### src/rtl/fc_pkg.sv
// Shared definitions for the fully-connected score path.
// Defaults, class index width and argmax FSM states.
package fc_pkg;

  localparam int NUM_CLASSES = 4;
  localparam int SCORE_W     = 32;
  localparam int CLASS_W     = $clog2(NUM_CLASSES);

  typedef enum logic [1:0] {
    IDLE = 2'd0,
    SCAN = 2'd1,
    HOLD = 2'd2
  } state_t;

endpackage

### src/rtl/fc_argmax_decoder_if.sv
// Frame-in / result-out handshake bundle for the argmax decoder.
// Optional margin signal present when ARGMAX_MARGIN_EN is defined.
interface fc_argmax_decoder_if #(
  parameter int NUM_CLASSES = fc_pkg::NUM_CLASSES,
  parameter int SCORE_W     = fc_pkg::SCORE_W,
  parameter int CNT_W       = 16
);

  localparam int CW = $clog2(NUM_CLASSES);

  logic                           in_valid;
  logic                           in_ready;
  logic [NUM_CLASSES*SCORE_W-1:0] scores_in;
  logic                           out_valid;
  logic                           out_ready;
  logic [CW-1:0]                  class_idx;
  logic [SCORE_W-1:0]             max_score;
  logic [CNT_W-1:0]               dec_count;
`ifdef ARGMAX_MARGIN_EN
  logic [SCORE_W-1:0]             margin;
`endif

  modport master (
    output in_valid,
    output scores_in,
    output out_ready,
    input  in_ready,
    input  out_valid,
    input  class_idx,
    input  max_score,
`ifdef ARGMAX_MARGIN_EN
    input  margin,
`endif
    input  dec_count
  );

  modport slave (
    input  in_valid,
    input  scores_in,
    input  out_ready,
    output in_ready,
    output out_valid,
    output class_idx,
    output max_score,
`ifdef ARGMAX_MARGIN_EN
    output margin,
`endif
    output dec_count
  );

endinterface

### src/rtl/fc_cmp_stage.sv
// One argmax step: fold a score into {best, best_idx[, second]}.
// Strict greater-than keeps the lower index on ties.
module fc_cmp_stage #(
  parameter int SCORE_W = fc_pkg::SCORE_W,
  parameter int CW      = fc_pkg::CLASS_W
) (
  input  logic [SCORE_W-1:0] score,
  input  logic [CW-1:0]      idx,
  input  logic [SCORE_W-1:0] best_i,
  input  logic [CW-1:0]      bidx_i,
`ifdef ARGMAX_MARGIN_EN
  input  logic [SCORE_W-1:0] second_i,
  output logic [SCORE_W-1:0] second_o,
`endif
  output logic [SCORE_W-1:0] best_o,
  output logic [CW-1:0]      bidx_o
);

  // New best displaces old best into second place
  always_comb begin
    best_o = best_i;
    bidx_o = bidx_i;
`ifdef ARGMAX_MARGIN_EN
    second_o = second_i;
`endif
    if (score > best_i) begin
      best_o = score;
      bidx_o = idx;
`ifdef ARGMAX_MARGIN_EN
      second_o = best_i;
    end else if (score > second_i) begin
      second_o = score;
`endif
    end
  end

endmodule

### src/rtl/fc_argmax_decoder.sv
// Sequential argmax over one frame of class scores, one per cycle.
// Build option ARGMAX_MARGIN_EN adds the best-minus-second margin.
module fc_argmax_decoder #(
  parameter int NUM_CLASSES = fc_pkg::NUM_CLASSES,
  parameter int SCORE_W     = fc_pkg::SCORE_W,
  parameter int CNT_W       = 16
) (
  input logic              clk,
  input logic              rst_n,
  fc_argmax_decoder_if.slave bus
);

  import fc_pkg::*;

  localparam int CW = $clog2(NUM_CLASSES);
  localparam logic [CW-1:0] LAST = CW'(NUM_CLASSES - 1);

  state_t state_q;
  state_t state_d;

  logic [SCORE_W-1:0] sc_q [NUM_CLASSES];
  logic [CW-1:0]      idx_q;
  logic [SCORE_W-1:0] best_q;
  logic [CW-1:0]      bidx_q;
  logic [CW-1:0]      cls_q;
  logic [SCORE_W-1:0] max_q;
  logic [CNT_W-1:0]   cnt_q;

  logic [SCORE_W-1:0] best_n;
  logic [CW-1:0]      bidx_n;

`ifdef ARGMAX_MARGIN_EN
  logic [SCORE_W-1:0] sec_q;
  logic [SCORE_W-1:0] sec_n;
  logic [SCORE_W-1:0] mrg_q;
`endif

  logic accept;
  logic release_q;
  logic last;

  assign accept    = bus.in_valid && (state_q == IDLE);
  assign release_q = bus.out_ready && (state_q == HOLD);
  assign last      = (idx_q == LAST);

  fc_cmp_stage #(
    .SCORE_W (SCORE_W),
    .CW      (CW)
  ) u_cmp (
    .score    (sc_q[idx_q]),
    .idx      (idx_q),
    .best_i   (best_q),
    .bidx_i   (bidx_q),
`ifdef ARGMAX_MARGIN_EN
    .second_i (sec_q),
    .second_o (sec_n),
`endif
    .best_o   (best_n),
    .bidx_o   (bidx_n)
  );

  // FSM state register
  always_ff @(posedge clk or negedge rst_n) begin
    if (!rst_n) state_q <= IDLE;
    else        state_q <= state_d;
  end

  // FSM next-state: capture, scan all classes, hold until taken
  always_comb begin
    state_d = state_q;
    unique case (1'b1)
      (state_q == IDLE): if (bus.in_valid) state_d = SCAN;
      (state_q == SCAN): if (last) state_d = HOLD;
      (state_q == HOLD): if (bus.out_ready) state_d = IDLE;
      default:           state_d = IDLE;
    endcase
  end

  // Frame capture, running best and result registers
  always_ff @(posedge clk or negedge rst_n) begin
    if (!rst_n) begin
      for (int k = 0; k < NUM_CLASSES; k++) sc_q[k] <= '0;
      idx_q  <= '0;
      best_q <= '0;
      bidx_q <= '0;
      cls_q  <= '0;
      max_q  <= '0;
`ifdef ARGMAX_MARGIN_EN
      sec_q  <= '0;
      mrg_q  <= '0;
`endif
    end else if (accept) begin
      for (int k = 0; k < NUM_CLASSES; k++)
        sc_q[k] <= bus.scores_in[k*SCORE_W +: SCORE_W];
      best_q <= bus.scores_in[SCORE_W-1:0];
      bidx_q <= '0;
      idx_q  <= CW'(1);
`ifdef ARGMAX_MARGIN_EN
      sec_q  <= '0;
`endif
    end else if (state_q == SCAN) begin
      best_q <= best_n;
      bidx_q <= bidx_n;
      idx_q  <= idx_q + CW'(1);
`ifdef ARGMAX_MARGIN_EN
      sec_q  <= sec_n;
`endif
      if (last) begin
        cls_q <= bidx_n;
        max_q <= best_n;
`ifdef ARGMAX_MARGIN_EN
        mrg_q <= best_n - sec_n;
`endif
      end
    end
  end

  // Count results taken downstream, wrapping silently
  always_ff @(posedge clk or negedge rst_n) begin
    if (!rst_n)         cnt_q <= '0;
    else if (release_q) cnt_q <= cnt_q + CNT_W'(1);
  end

  assign bus.in_ready  = (state_q == IDLE);
  assign bus.out_valid = (state_q == HOLD);
  assign bus.class_idx = cls_q;
  assign bus.max_score = max_q;
  assign bus.dec_count = cnt_q;
`ifdef ARGMAX_MARGIN_EN
  assign bus.margin    = mrg_q;
`endif

endmodule

### src/flat_wrapper.sv
// flat-port wrapper written by rule: the top's interface ports become plain ports
module fc_argmax_decoder_flat import fc_pkg::*;
#(
  parameter int NUM_CLASSES = fc_pkg::NUM_CLASSES,
  parameter int SCORE_W     = fc_pkg::SCORE_W,
  parameter int CNT_W       = 16
)
  (clk, rst_n, bus_in_valid, bus_scores_in, bus_out_ready, bus_in_ready, bus_out_valid, bus_class_idx, bus_max_score, bus_dec_count);
  fc_argmax_decoder_if #(.NUM_CLASSES(NUM_CLASSES), .SCORE_W(SCORE_W), .CNT_W(CNT_W)) bus_i ();
  input logic clk;
  input logic rst_n;
  input wire logic [$bits(bus_i.in_valid)-1:0] bus_in_valid;
  input wire logic [$bits(bus_i.scores_in)-1:0] bus_scores_in;
  input wire logic [$bits(bus_i.out_ready)-1:0] bus_out_ready;
  output wire logic [$bits(bus_i.in_ready)-1:0] bus_in_ready;
  output wire logic [$bits(bus_i.out_valid)-1:0] bus_out_valid;
  output wire logic [$bits(bus_i.class_idx)-1:0] bus_class_idx;
  output wire logic [$bits(bus_i.max_score)-1:0] bus_max_score;
  output wire logic [$bits(bus_i.dec_count)-1:0] bus_dec_count;
  assign bus_i.in_valid = bus_in_valid;
  assign bus_i.scores_in = bus_scores_in;
  assign bus_i.out_ready = bus_out_ready;
  assign bus_in_ready = bus_i.in_ready;
  assign bus_out_valid = bus_i.out_valid;
  assign bus_class_idx = bus_i.class_idx;
  assign bus_max_score = bus_i.max_score;
  assign bus_dec_count = bus_i.dec_count;
  fc_argmax_decoder #(.NUM_CLASSES(NUM_CLASSES), .SCORE_W(SCORE_W), .CNT_W(CNT_W)) u_core (.clk(clk), .rst_n(rst_n), .bus(bus_i));
endmodule
### config.mk
export PLATFORM = asap7
export DESIGN_NAME = fc_argmax_decoder_flat
export DESIGN_NICKNAME = d
export VERILOG_FILES = /design/src/rtl/fc_pkg.sv /design/src/rtl/fc_argmax_decoder_if.sv /design/src/rtl/fc_cmp_stage.sv /design/src/rtl/fc_argmax_decoder.sv /design/src/flat_wrapper.sv
export SDC_FILE = /design/constraint.sdc
export NUM_CORES = 1
export LEC_CHECK = 0
export BUFFER_PORTS_ARGS = -buffer_cell BUFx2_ASAP7_75t_R
export CAP_MARGIN = 25
export CORE_MARGIN = 3
export CORE_UTILIZATION = 50
export CORNER = BC
export DETAILED_ROUTE_END_ITERATION = 6
export HOLD_SLACK_MARGIN = 2.0
export PLACE_DENSITY = 0.76
export SLEW_MARGIN = 20
export SYNTH_ARGS = -nofsm -noshare
export SYNTH_HDL_FRONTEND = slang
export SYNTH_HIERARCHICAL = 1
export SYNTH_MINIMUM_KEEP_SIZE = 0
export SYNTH_SLANG_ARGS = --single-unit
export TNS_END_PERCENT = 50
### constraint.sdc
# times in ps, capacitances in fF
create_clock -name clk -period 353 [get_ports clk]
set_input_delay 17.65 -clock clk [delete_from_list [all_inputs] [get_ports clk]]
set_output_delay 17.65 -clock clk [all_outputs]
set_load 1 [all_outputs]
# --- After elaboration in Yosys (flattened, before gate mapping) ---
# Cells that the tools add are included.
totals:
  regBits: 216
  latchBits: 0
  mem_bits_rw: 0
  rom_bits: 0
  inputBits: 132
  output_inout_bits: 52
  elab_cells: 44
  mem_count: 0
op_classes:
  n_addsub: 2
  mul: 0
  div: 0
  magnitude_cmp: 2
  n_eq_ne: 6
  shift: 0
  muxes: 15
  bitwise: 2
  n_reduce_logical: 6
op_table:
  columns: ["operator", "count"]
  rows:
  - ["32-bit two-way mux", 5]
  - ["32-bit binary-select mux with 2-bit select", 1]
  - ["32-bit > comparator", 1]
  - ["16-bit by 1-bit adder with 16-bit output (second input constant)", 1]
  - ["2-bit two-way mux", 8]
  - ["2-bit one-hot mux with 3 select lines", 1]
  - ["3-bit AND reduction", 2]
  - ["2-bit equality test (second input constant)", 2]
  - ["2-bit != test (second input constant)", 2]
  - ["3-bit >= comparator (second input constant)", 1]
  - ["2-bit inverter with 3-bit output", 1]
  - ["2-bit by 1-bit adder with 2-bit output (second input constant)", 1]
  - ["2-bit by 1-bit equality test with 1-bit output (second input constant)", 1]
  - ["1-bit logical AND", 2]
  - ["2-bit zero test", 1]
  - ["2-bit by 1-bit != test with 1-bit output (second input constant)", 1]
  - ["2-bit nonzero test", 1]
  - ["1-bit inverter", 1]

# --- Depth between registers and ports, before layout ---
# Gate-level depths: netlist (run 1).
depth:
  word_depth: 8
  ltp_mapped: 18
  depth_no_buf: 13

# --- By module ---
# Netlist (run 1), hierarchy kept.
by_module_without_submodules:
  columns: ["mod", "instances", "cells_per_inst", "area_each_um2", "seq_area_each_um2"]
  rows:
  - ["fc_argmax_decoder", 1, 1051, 154.417, 81.881]
  - ["fc_cmp_stage", 1, 210, 23.095, 0.000]

# --- Worst setup path before layout (run 1) ---
# OpenSTA, ideal clock, no wires.
synth_timing:
  kind: "register to register"
  from: "register u_core.idx_q[0]"
  to: "register u_core.best_q[5]"
  setup_ps: 5.2
  arrival_time_ps: 394.0
  t_required_ps: 347.8
  path_slack_ps: -46.2
  path_stages_with_launch: 19
  path_buffers: 6
  period_less_slack_ps: 399.2
  cell_sequence: "DFFASRHQNx1 -> BUFx2 -> BUFx2 -> BUFx2 -> OA211x2 -> AO21x1 -> XNOR2x1 -> OA211x2 -> OA211x2 -> NAND3x1 -> OR3x1 -> BUFx6f -> OA31x2 -> BUFx12f -> BUFx12f -> OAI22x1 -> AND3x1 -> AO221x1 -> OA21x2"
synth_between:
  elab_chain_cells: 8
synth_lines:
  columns: ["element", "line", "text"]
  rows:
  - ["start: declaration", "fc_argmax_decoder.sv:22", "logic [CW-1:0] idx_q;"]
  - ["start signal: assignment", "fc_argmax_decoder.sv:104", "idx_q <= idx_q + CW'(1);"]
  - ["2-bit inverter with 3-bit output (implied by the code) *", "fc_argmax_decoder.sv:50", ".score (sc_q[idx_q]),"]
  - ["32-bit binary-select mux with 2-bit select *", "fc_argmax_decoder.sv:50", null]
  - ["32-bit two-way mux (implied by the code) * (2 in a row)", "fc_argmax_decoder.sv:50", null]
  - ["32-bit > comparator", "fc_cmp_stage.sv:26", "if (score > best_i) begin"]
  - ["32-bit two-way mux *", "fc_cmp_stage.sv:26", null]
  - ["named net u_core.best_n[5]", "fc_argmax_decoder.sv:29", "logic [SCORE_W-1:0] best_n;"]
  - ["32-bit two-way mux *", "fc_argmax_decoder.sv:101", "end else if (state_q == SCAN) begin"]
  - ["32-bit two-way mux *", "fc_argmax_decoder.sv:92", "end else if (accept) begin"]
  - ["end signal: assignment", "fc_argmax_decoder.sv:95", "best_q <= bus.scores_in[SCORE_W-1:0];"]
  - ["end signal: assignment", "fc_argmax_decoder.sv:102", "best_q <= best_n;"]
  - ["end: declaration", "fc_argmax_decoder.sv:23", "logic [SCORE_W-1:0] best_q;"]
# The timed path passes the listed nets; every way through them passes the cells marked *. The select of a mux whose other input is x is not followed.
# A chain may end at the register's enable or synchronous reset.

# --- Final worst setup path (run 1) ---
layout_timing:
  from: "register u_core.idx_q[0]"
  to: "register u_core.best_q[30]"
# Same word-level chain as after synthesis.

==> results of run 1 <==
==> path summary, 6_finish.rpt <==
path	slack [ps]	from	endpoint	cells past startpoint
min in group asynchronous	19	rst_n	u_core/sc_q[126]$_DFFE_PN0P_	6
max in group asynchronous	259	rst_n	u_core/bus.dec_count[3]$_DFFE_PN0P_	6
max	-54	u_core/idx_q[0]$_DFFE_PN0P_	u_core/best_q[30]$_DFFE_PN0P_	16
max reg2reg	-54	u_core/idx_q[0]$_DFFE_PN0P_	u_core/best_q[30]$_DFFE_PN0P_	16
min reg2reg	42	u_core/bus.dec_count[15]$_DFFE_PN0P_	u_core/bus.dec_count[15]$_DFFE_PN0P_	2
min	4	bus_in_valid	u_core/best_q[7]$_DFFE_PN0P_	3
==> final cells by class <==
cell class / count / area [um^2]
clock inverter: 4 / 0.2916
sequential: 216 / 81.88
tap: 136 / 3.966
timing repair buffer: 879 / 67.96
multi-input combinational: 791 / 81.44
fill: 1497 / 86.75
tie: 216 / 9.448
clock buffer: 40 / 6.080
inverter: 163 / 7.203
==> state kept, by name (all words and copies together), names as in the netlist <==
name / cells
u_core/best_q: 32
u_core/bidx_q: 2
u_core/bus.class_idx: 2
u_core/bus.dec_count: 16
u_core/bus.max_score: 32
u_core/idx_q: 2
u_core/sc_q: 128
u_core/state_q: 2
==> cells in the final DEF (no fill, tap or decap), drive strengths merged <==
master and count:
BUF 919, DFFASRHQN 216, TIEHI 216, AO21 199, INV 167, NOR2 135, NAND2 70, AND2 46
OA211 41, AND3 38, OR2 37, OAI21 36, AO221 36, OA21 35, OAI22 34, XNOR2 30
MAJ 7, AO22 7, OR3 7, XOR2 6, OR5 5, AOI21 4, OR4 4, AO32 2
AND4 2, OA31 2, AOI22 2, NAND3 2, OA222 1, AOI211 1, AO31 1, NOR3 1
==> routing by layer <==
layer | up-vias | GRT usage (%) | share of wire (%)
M6 | 4 | 0 | 0.035
M2 | 8914 | 21.71 | 31
M5 | 10 | 3.051 | 4.9
M1 | 6017 | - | -
M4 | 202 | 3.360 | 16
M7 | - | 0 | 0.16
M3 | 1621 | 17.48 | 48
==> repair_timing <==
item | CTS | global route
cloned | 0 | 4
gates resized for setup | 2 | 18
setup buffers | 0 | 21
setup endpoints to repair | 66 | 66
pin swaps | 1 | 19
hold endpoints to repair | 224 | 220
hold buffers | 376 | 184
==> metrics by stage <==
step | hold slack [ps] | setup TNS [ps] | setup slack [ps]
after floorplan | 0.7465 | -572.6 | -19.55
after global placement | 32.46 | -1214 | -32.99
after detailed placement | 32.57 | -1358 | -35.76
after CTS | -34.41 | -1505 | -39.01
after global routing | 1.972 | -2657 | -56.65
final | 3.725 | -2436 | -53.53
==> cells in the mapped netlist (2+ instances only) <==
cell type,n
AND3x1,38
AO221x1,36
BUFx3,4
OA21x2,35
XNOR2x2,15
OA211x2,41
OAI21x1,36
MAJx2,7
OAI22x1,34
AND4x1,2
AND2x2,46
OR2x2,36
AOI22x1,2
OR5x1,5
BUFx6f,2
OA31x2,2
NOR2x1,135
XNOR2x1,15
AO32x1,2
AO22x1,7
DFFASRHQNx1,216
INVx1,162
BUFx12f,4
XOR2x2,6
OR3x1,5
AOI21x1,4
AO21x1,199
BUFx2,80
NAND3x1,2
NAND2x1,70
OR4x1,3
==> report_power, final <==
group | switching (mW) | internal, mW
combinational | 2.44 | 2.90
sequential | 0.330 | 1.57
clock | 0.343 | 0.437
total | 3.11 | 4.91
==> critical path, cell delays in order, from the launching register on <==
cell and delay, ps:
DFFASRHQNx1 56, BUFx6f 23, BUFx6f 18, OR2x2 20, OAI21x1 6, AO21x1 20
XNOR2x2 23, OA211x2 19, AND4x1 28, NAND3x1 15, OR3x2 31, OA31x2 29
BUFx12f 19, OAI22x1 17, AND3x1 19, AO221x1 15, OA21x2 16
==> logic make-up after synthesis <==
kind of cell	count (synthesis)
and+or+nand+nor	347
buffers and inverters	253
adders and majority gates	7
DFF	216
AOI/OAI and AO/OA	401
xor gates and xnor gates	36
other	1
==> results.md, run 1 <==
- Status: finished, violations left
- Failing checks: setup timing
- Die area: 617.1 um^2
- Via/cell ratio: 6.858
- Pwr Total: 8.022 mW
- Drt drc: 0
- Post-synthesis simple-gate area fraction: 17.41%
- Crit path required time: 410 ps
- 1st-iter DRT viols: 479
- Cts bufs inserted: 25
- Post-synth top area share: 46.13%
- RSZ-0062 raised after global routing: true
- I/O pin cnt: 184
- Main synth FF type: DFFASRHQNx1
- Final hold vios: 0
- Post-synthesis compound-gate area fraction: 24.28%
- Min Tclk post-route: 406.5 ps
- Leak: 130.9 nW
- Largest net degree at the start of global routing: 76
- Synth warn: 34
- M2 wire length: 1761 um
- Grt ovf: 0
- Total length of routed wires: 5670 um
- Layout Cells excl Fill: 2445
- GP Congestion: 0.5865
- Maximum fanout along the worst path: 18
- Mean Syn Cell Area: 0.1408 um^2
- Top post-synthesis cells by area: DFFASRHQNx1 46%, AO21x1 9.8%, NOR2x1 6.7%, INVx1 4.0%, NAND2x1 3.4%
- Chip width: 24.84 um
- Vias post-DR: 16768
- Final worst clock skew: 5.876 ps
- Measured slew at the worst slew-check pin: 215.3 ps
- Cell Area, Synth: 177.5 um^2
- Crit Path Class: flop to flop
- Post-DP HPWL: 3305 um
- Core Box Area: 345.0 um^2
- M3 WL: 2736 um
- Fin crit share: 115.2%
- First-pass GRT wire length: 7501 um
- Initial Util: 51.45%
- Fin area: 258.3 um^2
- Final net count: 2424
- Vias in the first global route: 13883
- Post-Place Cells: 1816
- Final setup fails: 66
- Yosys top cell by area: DFFASRHQNx1
- Flops & latches, synth: 216
- TritonCTS clock tree: done
- Xor and xnor area share after synthesis: 3.376%
- Post-DP Area: 208.1 um^2
- Crit path DAT: 463 ps
- Final ANT Viol Nets: 0
- Ant. Diodes: 0
- Max-slew headroom: 32.73%
- CTS root buf: BUFx4
- Clock latency on the worst-skew pair: 74 ps
- Fraction of layout cells with a size suffix above 1: 49.29%
- TritonCTS Sinks: 216
- Rows: 68
- Slew Limit Fails: 0
- Distinct cells, synth: 41
- Max-Cap Viols: 0
- Tot GR Track Use: 9.293%
- Worst setup EP type: flop
- Pre-Repair DR Iteration Count: 6
- Asr flop ratio synth: 100.0%
- Largest family of logic cells by synthesized area: compound AO/OA/AOI/OAI gates
- DR WL M4: 880 um
- VDD IR max: 0.009838 V
- Pwr per Cell Area: 31060 nW/um^2
- Die Y: 24.84 um
- Core Util, Final: 74.86%
- Port Buf Inserts: 183
- Tightest Hold Check Type: input pin to flop
- Area Overhead vs Synth: 45.49%
- Wire length per cell: 2.319 um
- H-tree Lvls: 1
- Synthesized instance count: 1261
- Fmax achieved: 2460 MHz
- Register area share after synthesis: 46.13%
- Crit start category: flop
- Post-synthesis adder-cell area fraction: 0.5175%
- Clock transition at the registers of the reported paths: 13 ps
- Longest Clk Path Bufs: 3
- Post-route setup slack: -53.53 ps
No activity file was read; power rests on OpenSTA's default activity.
==> run 2: changes to the inputs <==
Settings changed: CORE_ASPECT_RATIO from default to 1.1.
==> results.md, run 2 (synthesis gave the netlist of run 1 again) <==
- TritonCTS clock tree: done
- M3 WL: 2833 um (+3.5%)
- DR WL M4: 871 um (-1.0%)
- Worst setup EP type: flop
- Core Util, Final: 74.86% (about the same)
- Longest Clk Path Bufs: 3 (unchanged)
- 1st-iter DRT viols: 532 (+11%)
- Worst R2R Start: u_core/idx_q[0]$_DFFE_PN0P_
- Post-route setup slack: -49.84 ps (+3.693 ps)
- Final net count: 2454 (+1.2%)
- Reg2reg path depth: 16 (unchanged)
- Final worst clock skew: 7.695 ps (+1.820 ps)
- Die Y: 25.76 um (+3.7%)
- Fraction of layout cells with a size suffix above 1: 49.96% (+0.67 points)
- Final ANT Viol Nets: 0 (unchanged)
- Measured slew at the worst slew-check pin: 203.4 ps (-11.86 ps)
- Failing checks: setup timing
- Ant. Diodes: 0 (unchanged)
- Chip width: 23.97 um (-3.5%)
- Largest net degree at the start of global routing: 86 (+13%)
- Final hold vios: 0 (unchanged)
- Area Overhead vs Synth: 46.98%
- Via/cell ratio: 6.858 (about the same)
- Pwr per Cell Area: 30620 nW/um^2 (-1.4%)
- Crit path required time: 411 ps (about the same)
- Pwr Total: 7.990 mW (-0.41%)
- Clock transition at the registers of the reported paths: 14 ps (about the same)
- Tightest Hold Check Type: input pin to flop
- Fin crit share: 114.1% (-1.0 points)
- Reg2Reg Setup Slack: -50 ps (+4 ps)
- Core Box Area: 348.5 um^2 (+1.0%)
- Crit path DAT: 461 ps (-2 ps)
- Max-Cap Viols: 0 (unchanged)
- GP Congestion: 0.5908 (+0.73%)
- Die area: 617.4 um^2 (about the same)
- Pre-Repair DR Iteration Count: 5 (-1)
- M2 wire length: 1764 um (+0.17%)
- Max FFs per register: 128 (unchanged)
- First-pass GRT wire length: 7504 um (about the same)
- RSZ-0062 raised after global routing: true
- Status: finished, violations left
- CTS root buf: BUFx4
- Tot GR Track Use: 9.171% (-0.12 points)
- Total length of routed wires: 5773 um (+1.8%)
- Most common library cell in the layout ignoring fill and taps: BUFx2
- Initial Util: 50.93% (-0.52 points)
- Crit Path Class: flop to flop
- Max-slew headroom: 36.44% (+3.7 points)
- Min Tclk post-route: 402.8 ps (-3.693 ps)
- TritonCTS Sinks: 216 (unchanged)
- Wire length per cell: 2.322 um (+0.14%)
- Final hold slack: 6.739 ps (+3.014 ps)
- CP Capture Point: u_core/best_q[5]$_DFFE_PN0P_
- Crit start category: flop
- Crit Reg-Reg Endpoint: u_core/best_q[5]$_DFFE_PN0P_
- H-tree Lvls: 1 (unchanged)
- Post-DP HPWL: 3259 um (-1.4%)
- Clock latency on the worst-skew pair: 77 ps (+3 ps)
- Vias in the first global route: 13974 (+0.66%)
- # fillers: 1462 (-2.3%)
- Leak: 131.8 nW (+0.68%)
- Final setup fails: 66 (unchanged)
- CP startpoint: u_core/idx_q[0]$_DFFE_PN0P_
- VDD IR max: 0.01065 V (+8.2%)
- Vias post-DR: 17050 (+1.7%)
- Worst slack at placement: -32.19 ps (+3.575 ps)
- Cts bufs inserted: 26 (+4.0%)
- I/O pin cnt: 184 (unchanged)
- Drt drc: 0 (unchanged)
- Maximum fanout along the worst path: 16 (-2)
- Most frequent cells in the layout: 792 x BUFx2, 216 x DFFASRHQNx1, 216 x TIEHIx1
- Rows: 72 (+5.9%)
- Slew Limit Fails: 0 (unchanged)
- Port Buf Inserts: 183 (unchanged)
- Biggest register: u_core/sc_q
- Grt ovf: 0 (unchanged)
- Fmax achieved: 2482 MHz (+0.92%)
-- run 2: final cells by class --
type | instances | area, um^2 | area share [%]
Multi-Input combinational cell | 791 | 81.31 | 31.17
Timing Repair Buffer | 908 | 69.30 | 26.56
Tie cell | 216 | 9.448 | 3.621
Clock buffer | 45 | 7.334 | 2.811
Sequential cell | 216 | 81.88 | 31.38
Inverter | 163 | 7.188 | 2.755
Tap cell | 144 | 4.199 | 1.609
Clock inverter | 3 | 0.2479 | 0.09500
-- run 2: critical path, cell delays in order (launching register included) --
cell	delay (ps)
DFFASRHQNx1	49
BUFx6f	21
BUFx6f	22
OR2x2	20
OAI21x1	6
AO21x2	20
XOR2x2	20
AO221x1	26
OA222x2	25
AO221x1	24
AOI211x1	19
NOR3x1	22
BUFx6f	22
OAI22x1	18
AND3x1	19
AO221x1	15
OA21x2	16
-- run 2: worst min path at each step --
| stage | depth (start not counted) | endpoint | start | slack (ps) |
|---|---|---|---|---|
| after floorplan | 0 | u_core/best_q[0]$_DFFE_PN0P_ | rst_n | 0.7 |
| after global placement | 1 | u_core/bus.max_score[5]$_DFFE_PN0P_ | rst_n | 26 |
| after detailed placement | 1 | u_core/bus.max_score[7]$_DFFE_PN0P_ | rst_n | 26 |
| after CTS | 3 | u_core/sc_q[24]$_DFFE_PN0P_ | bus_scores_in[120] | -37 |
| after global routing | 6 | u_core/sc_q[64]$_DFFE_PN0P_ | bus_scores_in[32] | 3 |
| final | 6 | u_core/best_q[28]$_DFFE_PN0P_ | bus_scores_in[28] | 7 |
-- run 2: report_power, final --
part	switching, mW	internal (mW)	leakage (nW)
registers	0.325	1.57	24.9
logic	2.41	2.78	100
clock network	0.362	0.537	6.53
total	3.10	4.89	132
-- run 2: per-layer routing --
layer  GRT usage [%]  vias up  share of wire, %
M4             3.200      233                15
M2             20.84     9034                31
M1                 -     6082                 -
M7                 0        -             0.052
M6                 0        2                 0
M3             17.48     1695                49
M5             3.440        4               5.2
-- run 2: repair_timing --
item                       CTS  global route
setup endpoints to repair   66            66
setup buffers                5             1
resized for setup            2             2
pin swaps                    0             0
hold endpoints to repair   313            93
hold buffers               380           224
-- run 2: stage by stage --
step                      TNS [ps]  area [um^2]  cells
after floorplan             -572.6        188.1   1476
after global placement      -910.3        208.5   1828
after detailed placement     -1175        208.5   1828
after CTS                    -1281        244.4   2261
after global routing         -2374        260.9   2486
final                        -2126        260.9   2486
==> run 3: changes to the inputs <==
Settings changed: CORE_UTILIZATION 50 to 40, PLACE_DENSITY 0.76 to 0.64.
==> results.md, run 3 (synthesis gave the netlist of run 1 again) <==
- Maximum fanout along the worst path: 11 (-5)
- Cts bufs inserted: 14 (-46%)
- Fmax achieved: 2518 MHz (+1.4%)
- Post-DP HPWL: 3427 um (+5.1%)
- Pre-Repair DR Iteration Count: 4 (-1)
- # fillers: 2182 (+49%)
- Area occupied by multi-input gates: 81.43 um^2 (+0.14%)
- Biggest register: u_core/sc_q
- Most common library cell in the layout ignoring fill and taps: BUFx2
- Status: finished, violations left
- Most frequent cells in the layout: 671 x BUFx2, 216 x DFFASRHQNx1, 216 x TIEHIx1
- Max-slew headroom: 19.92% (-17 points)
- I/O pin cnt: 184 (unchanged)
- Wire length per cell: 2.172 um (-6.5%)
- GP Congestion: 0.5765 (-2.4%)
- VDD IR max: 0.009882 V (-7.2%)
- Pwr per Cell Area: 30630 nW/um^2 (about the same)
- Hold path depth: 5 (-1)
- 1st-iter DRT viols: 355 (-33%)
- Final setup fails: 66 (unchanged)
- M2 wire length: 1901 um (+7.8%)
- Initial Util: 41.02% (-9.9 points)
- Crit path required time: 401 ps (-10 ps)
- Post-route setup slack: -44.13 ps (+5.707 ps)
- Total length of routed wires: 5129 um (-11%)
- Final hold slack: 3.818 ps (-2.922 ps)
- Rows: 80 (+11%)
- H-tree Lvls: 1 (unchanged)
- CTS root buf: BUFx8
- Final worst clock skew: 6.758 ps (-0.9378 ps)
- Min Tclk post-route: 397.1 ps (-5.707 ps)
- Fin crit share: 112.5% (-1.6 points)
- TritonCTS clock tree: done
- Max FFs per register: 128 (unchanged)
- First-pass GRT wire length: 7406 um (-1.3%)
- Vias in the first global route: 13226 (-5.4%)
- Die Y: 28.09 um (+9.1%)
- Longest Clk Path Bufs: 3 (unchanged)
- Final ANT Viol Nets: 0 (unchanged)
- Crit start category: flop
- Pwr Total: 7.702 mW (-3.6%)
- RSZ-0062 raised after global routing: true
- DR WL M4: 589 um (-32%)
- Max-Cap Viols: 0 (unchanged)
- Measured slew at the worst slew-check pin: 256.3 ps (+52.86 ps)
- Fraction of layout cells with a size suffix above 1: 46.75% (-3.2 points)
- Chip width: 26.09 um (+8.8%)
- Grt ovf: 0 (unchanged)
- Slew Limit Fails: 0 (unchanged)
- Leak: 126.0 nW (-4.4%)
- Crit path DAT: 445 ps (-16 ps)
- Ant. Diodes: 0 (unchanged)
- Vias post-DR: 15330 (-10%)
- Sequential Area: 81.88 um^2 (unchanged)
- Drt drc: 0 (unchanged)
- TritonCTS Sinks: 216 (unchanged)
- Crit Path Class: flop to flop
- Final net count: 2327 (-5.2%)
- Die area: 732.8 um^2 (+19%)
- Clock latency on the worst-skew pair: 65 ps (-12 ps)
- Final hold vios: 0 (unchanged)
- Reg2reg path depth: 16 (unchanged)
- Tightest Hold Check Type: input pin to flop
- Tot GR Track Use: 7.748% (-1.4 points)
- Clock transition at the registers of the reported paths: 14 ps (about the same)
- Worst setup EP type: flop
- Port Buf Inserts: 183 (unchanged)
- M3 WL: 2399 um (-15%)
- Via/cell ratio: 6.493 (-5.3%)
- Failing checks: setup timing
- Largest net degree at the start of global routing: 53 (-38%)
- Area Overhead vs Synth: 41.66%
- Core Box Area: 432.7 um^2 (+24%)
run 3: repair_timing:
action,CTS,global route
setup endpoints to repair,66,66
gates cloned,0,2
gates resized for setup,3,9
endpoints found under the hold margin,221,84
hold buffers,375,113
setup buffers,2,6
pin swaps,0,3
run 3: power breakdown:
group / internal [mW] / switching, mW / leakage, nW
sequential: 1.57 / 0.306 / 24.9
combinational: 2.76 / 2.34 / 96.0
clock: 0.377 / 0.355 / 5.04
total: 4.71 / 3.00 / 126
run 3: layout make-up:
class                   count  share of cell area [%]
inverters                 163                   2.858
multi-input cells         791                   32.38
tie cells                 216                   3.757
clock inverters             5                  0.3769
clock buffers              17                   1.838
repair buffers            793                   24.37
flip-flops and latches    216                   32.56
well taps                 160                   1.855
run 3: critical path, stage by stage, from the launching register on:
cell	delay (ps)
DFFASRHQNx1	46
BUFx6f	21
BUFx3	15
NAND2x1	6
OA211x2	26
AO21x2	22
XNOR2x1	15
OA211x2	28
OA211x2	29
AO221x1	23
AO221x1	29
OA31x2	28
BUFx6f	20
OAI22x1	14
AND3x1	19
AO221x1	15
OA21x2	16
run 3: routing by layer:
layer / vias up / track usage (%) / part of all wire [%]
M7: - / 0 / 0
M6: 0 / 0 / 0
M5: 0 / 2.554 / 4.6
M4: 135 / 2.655 / 11
M3: 931 / 14.40 / 47
M2: 8453 / 18.42 / 37
M1: 5811 / - / -
run 3: worst paths after layout:
kind | startpoint | end | slack [ps]
min in group asynchronous | rst_n | u_core/sc_q[116]$_DFFE_PN0P_ | 19
setup / recovery | u_core/idx_q[0]$_DFFE_PN0P_ | u_core/best_q[2]$_DFFE_PN0P_ | -44
setup reg to reg | u_core/idx_q[0]$_DFFE_PN0P_ | u_core/best_q[2]$_DFFE_PN0P_ | -44
max in group asynchronous | rst_n | u_core/sc_q[80]$_DFFE_PN0P_ | 243
hold reg to reg | u_core/bus.dec_count[15]$_DFFE_PN0P_ | u_core/bus.dec_count[15]$_DFFE_PN0P_ | 42
hold / removal | bus_scores_in[32] | u_core/sc_q[64]$_DFFE_PN0P_ | 4
run 3: through the flow:
step / utilization [%] / TNS (ps) / instances / worst slack (ps) / instance area (um^2)
global placement: 48.27 / -1329 / 1841 / -32.94 / 208.9
detailed placement: 48.27 / -1447 / 1841 / -35.94 / 208.9
floorplan: - / -572.6 / 1476 / -19.55 / 188.1
global route: 58.11 / -2442 / 2361 / -51.14 / 251.5
finish: 58.11 / -1961 / 2361 / -44.13 / 251.5
CTS: 55.93 / -1673 / 2240 / -37.41 / 242.0
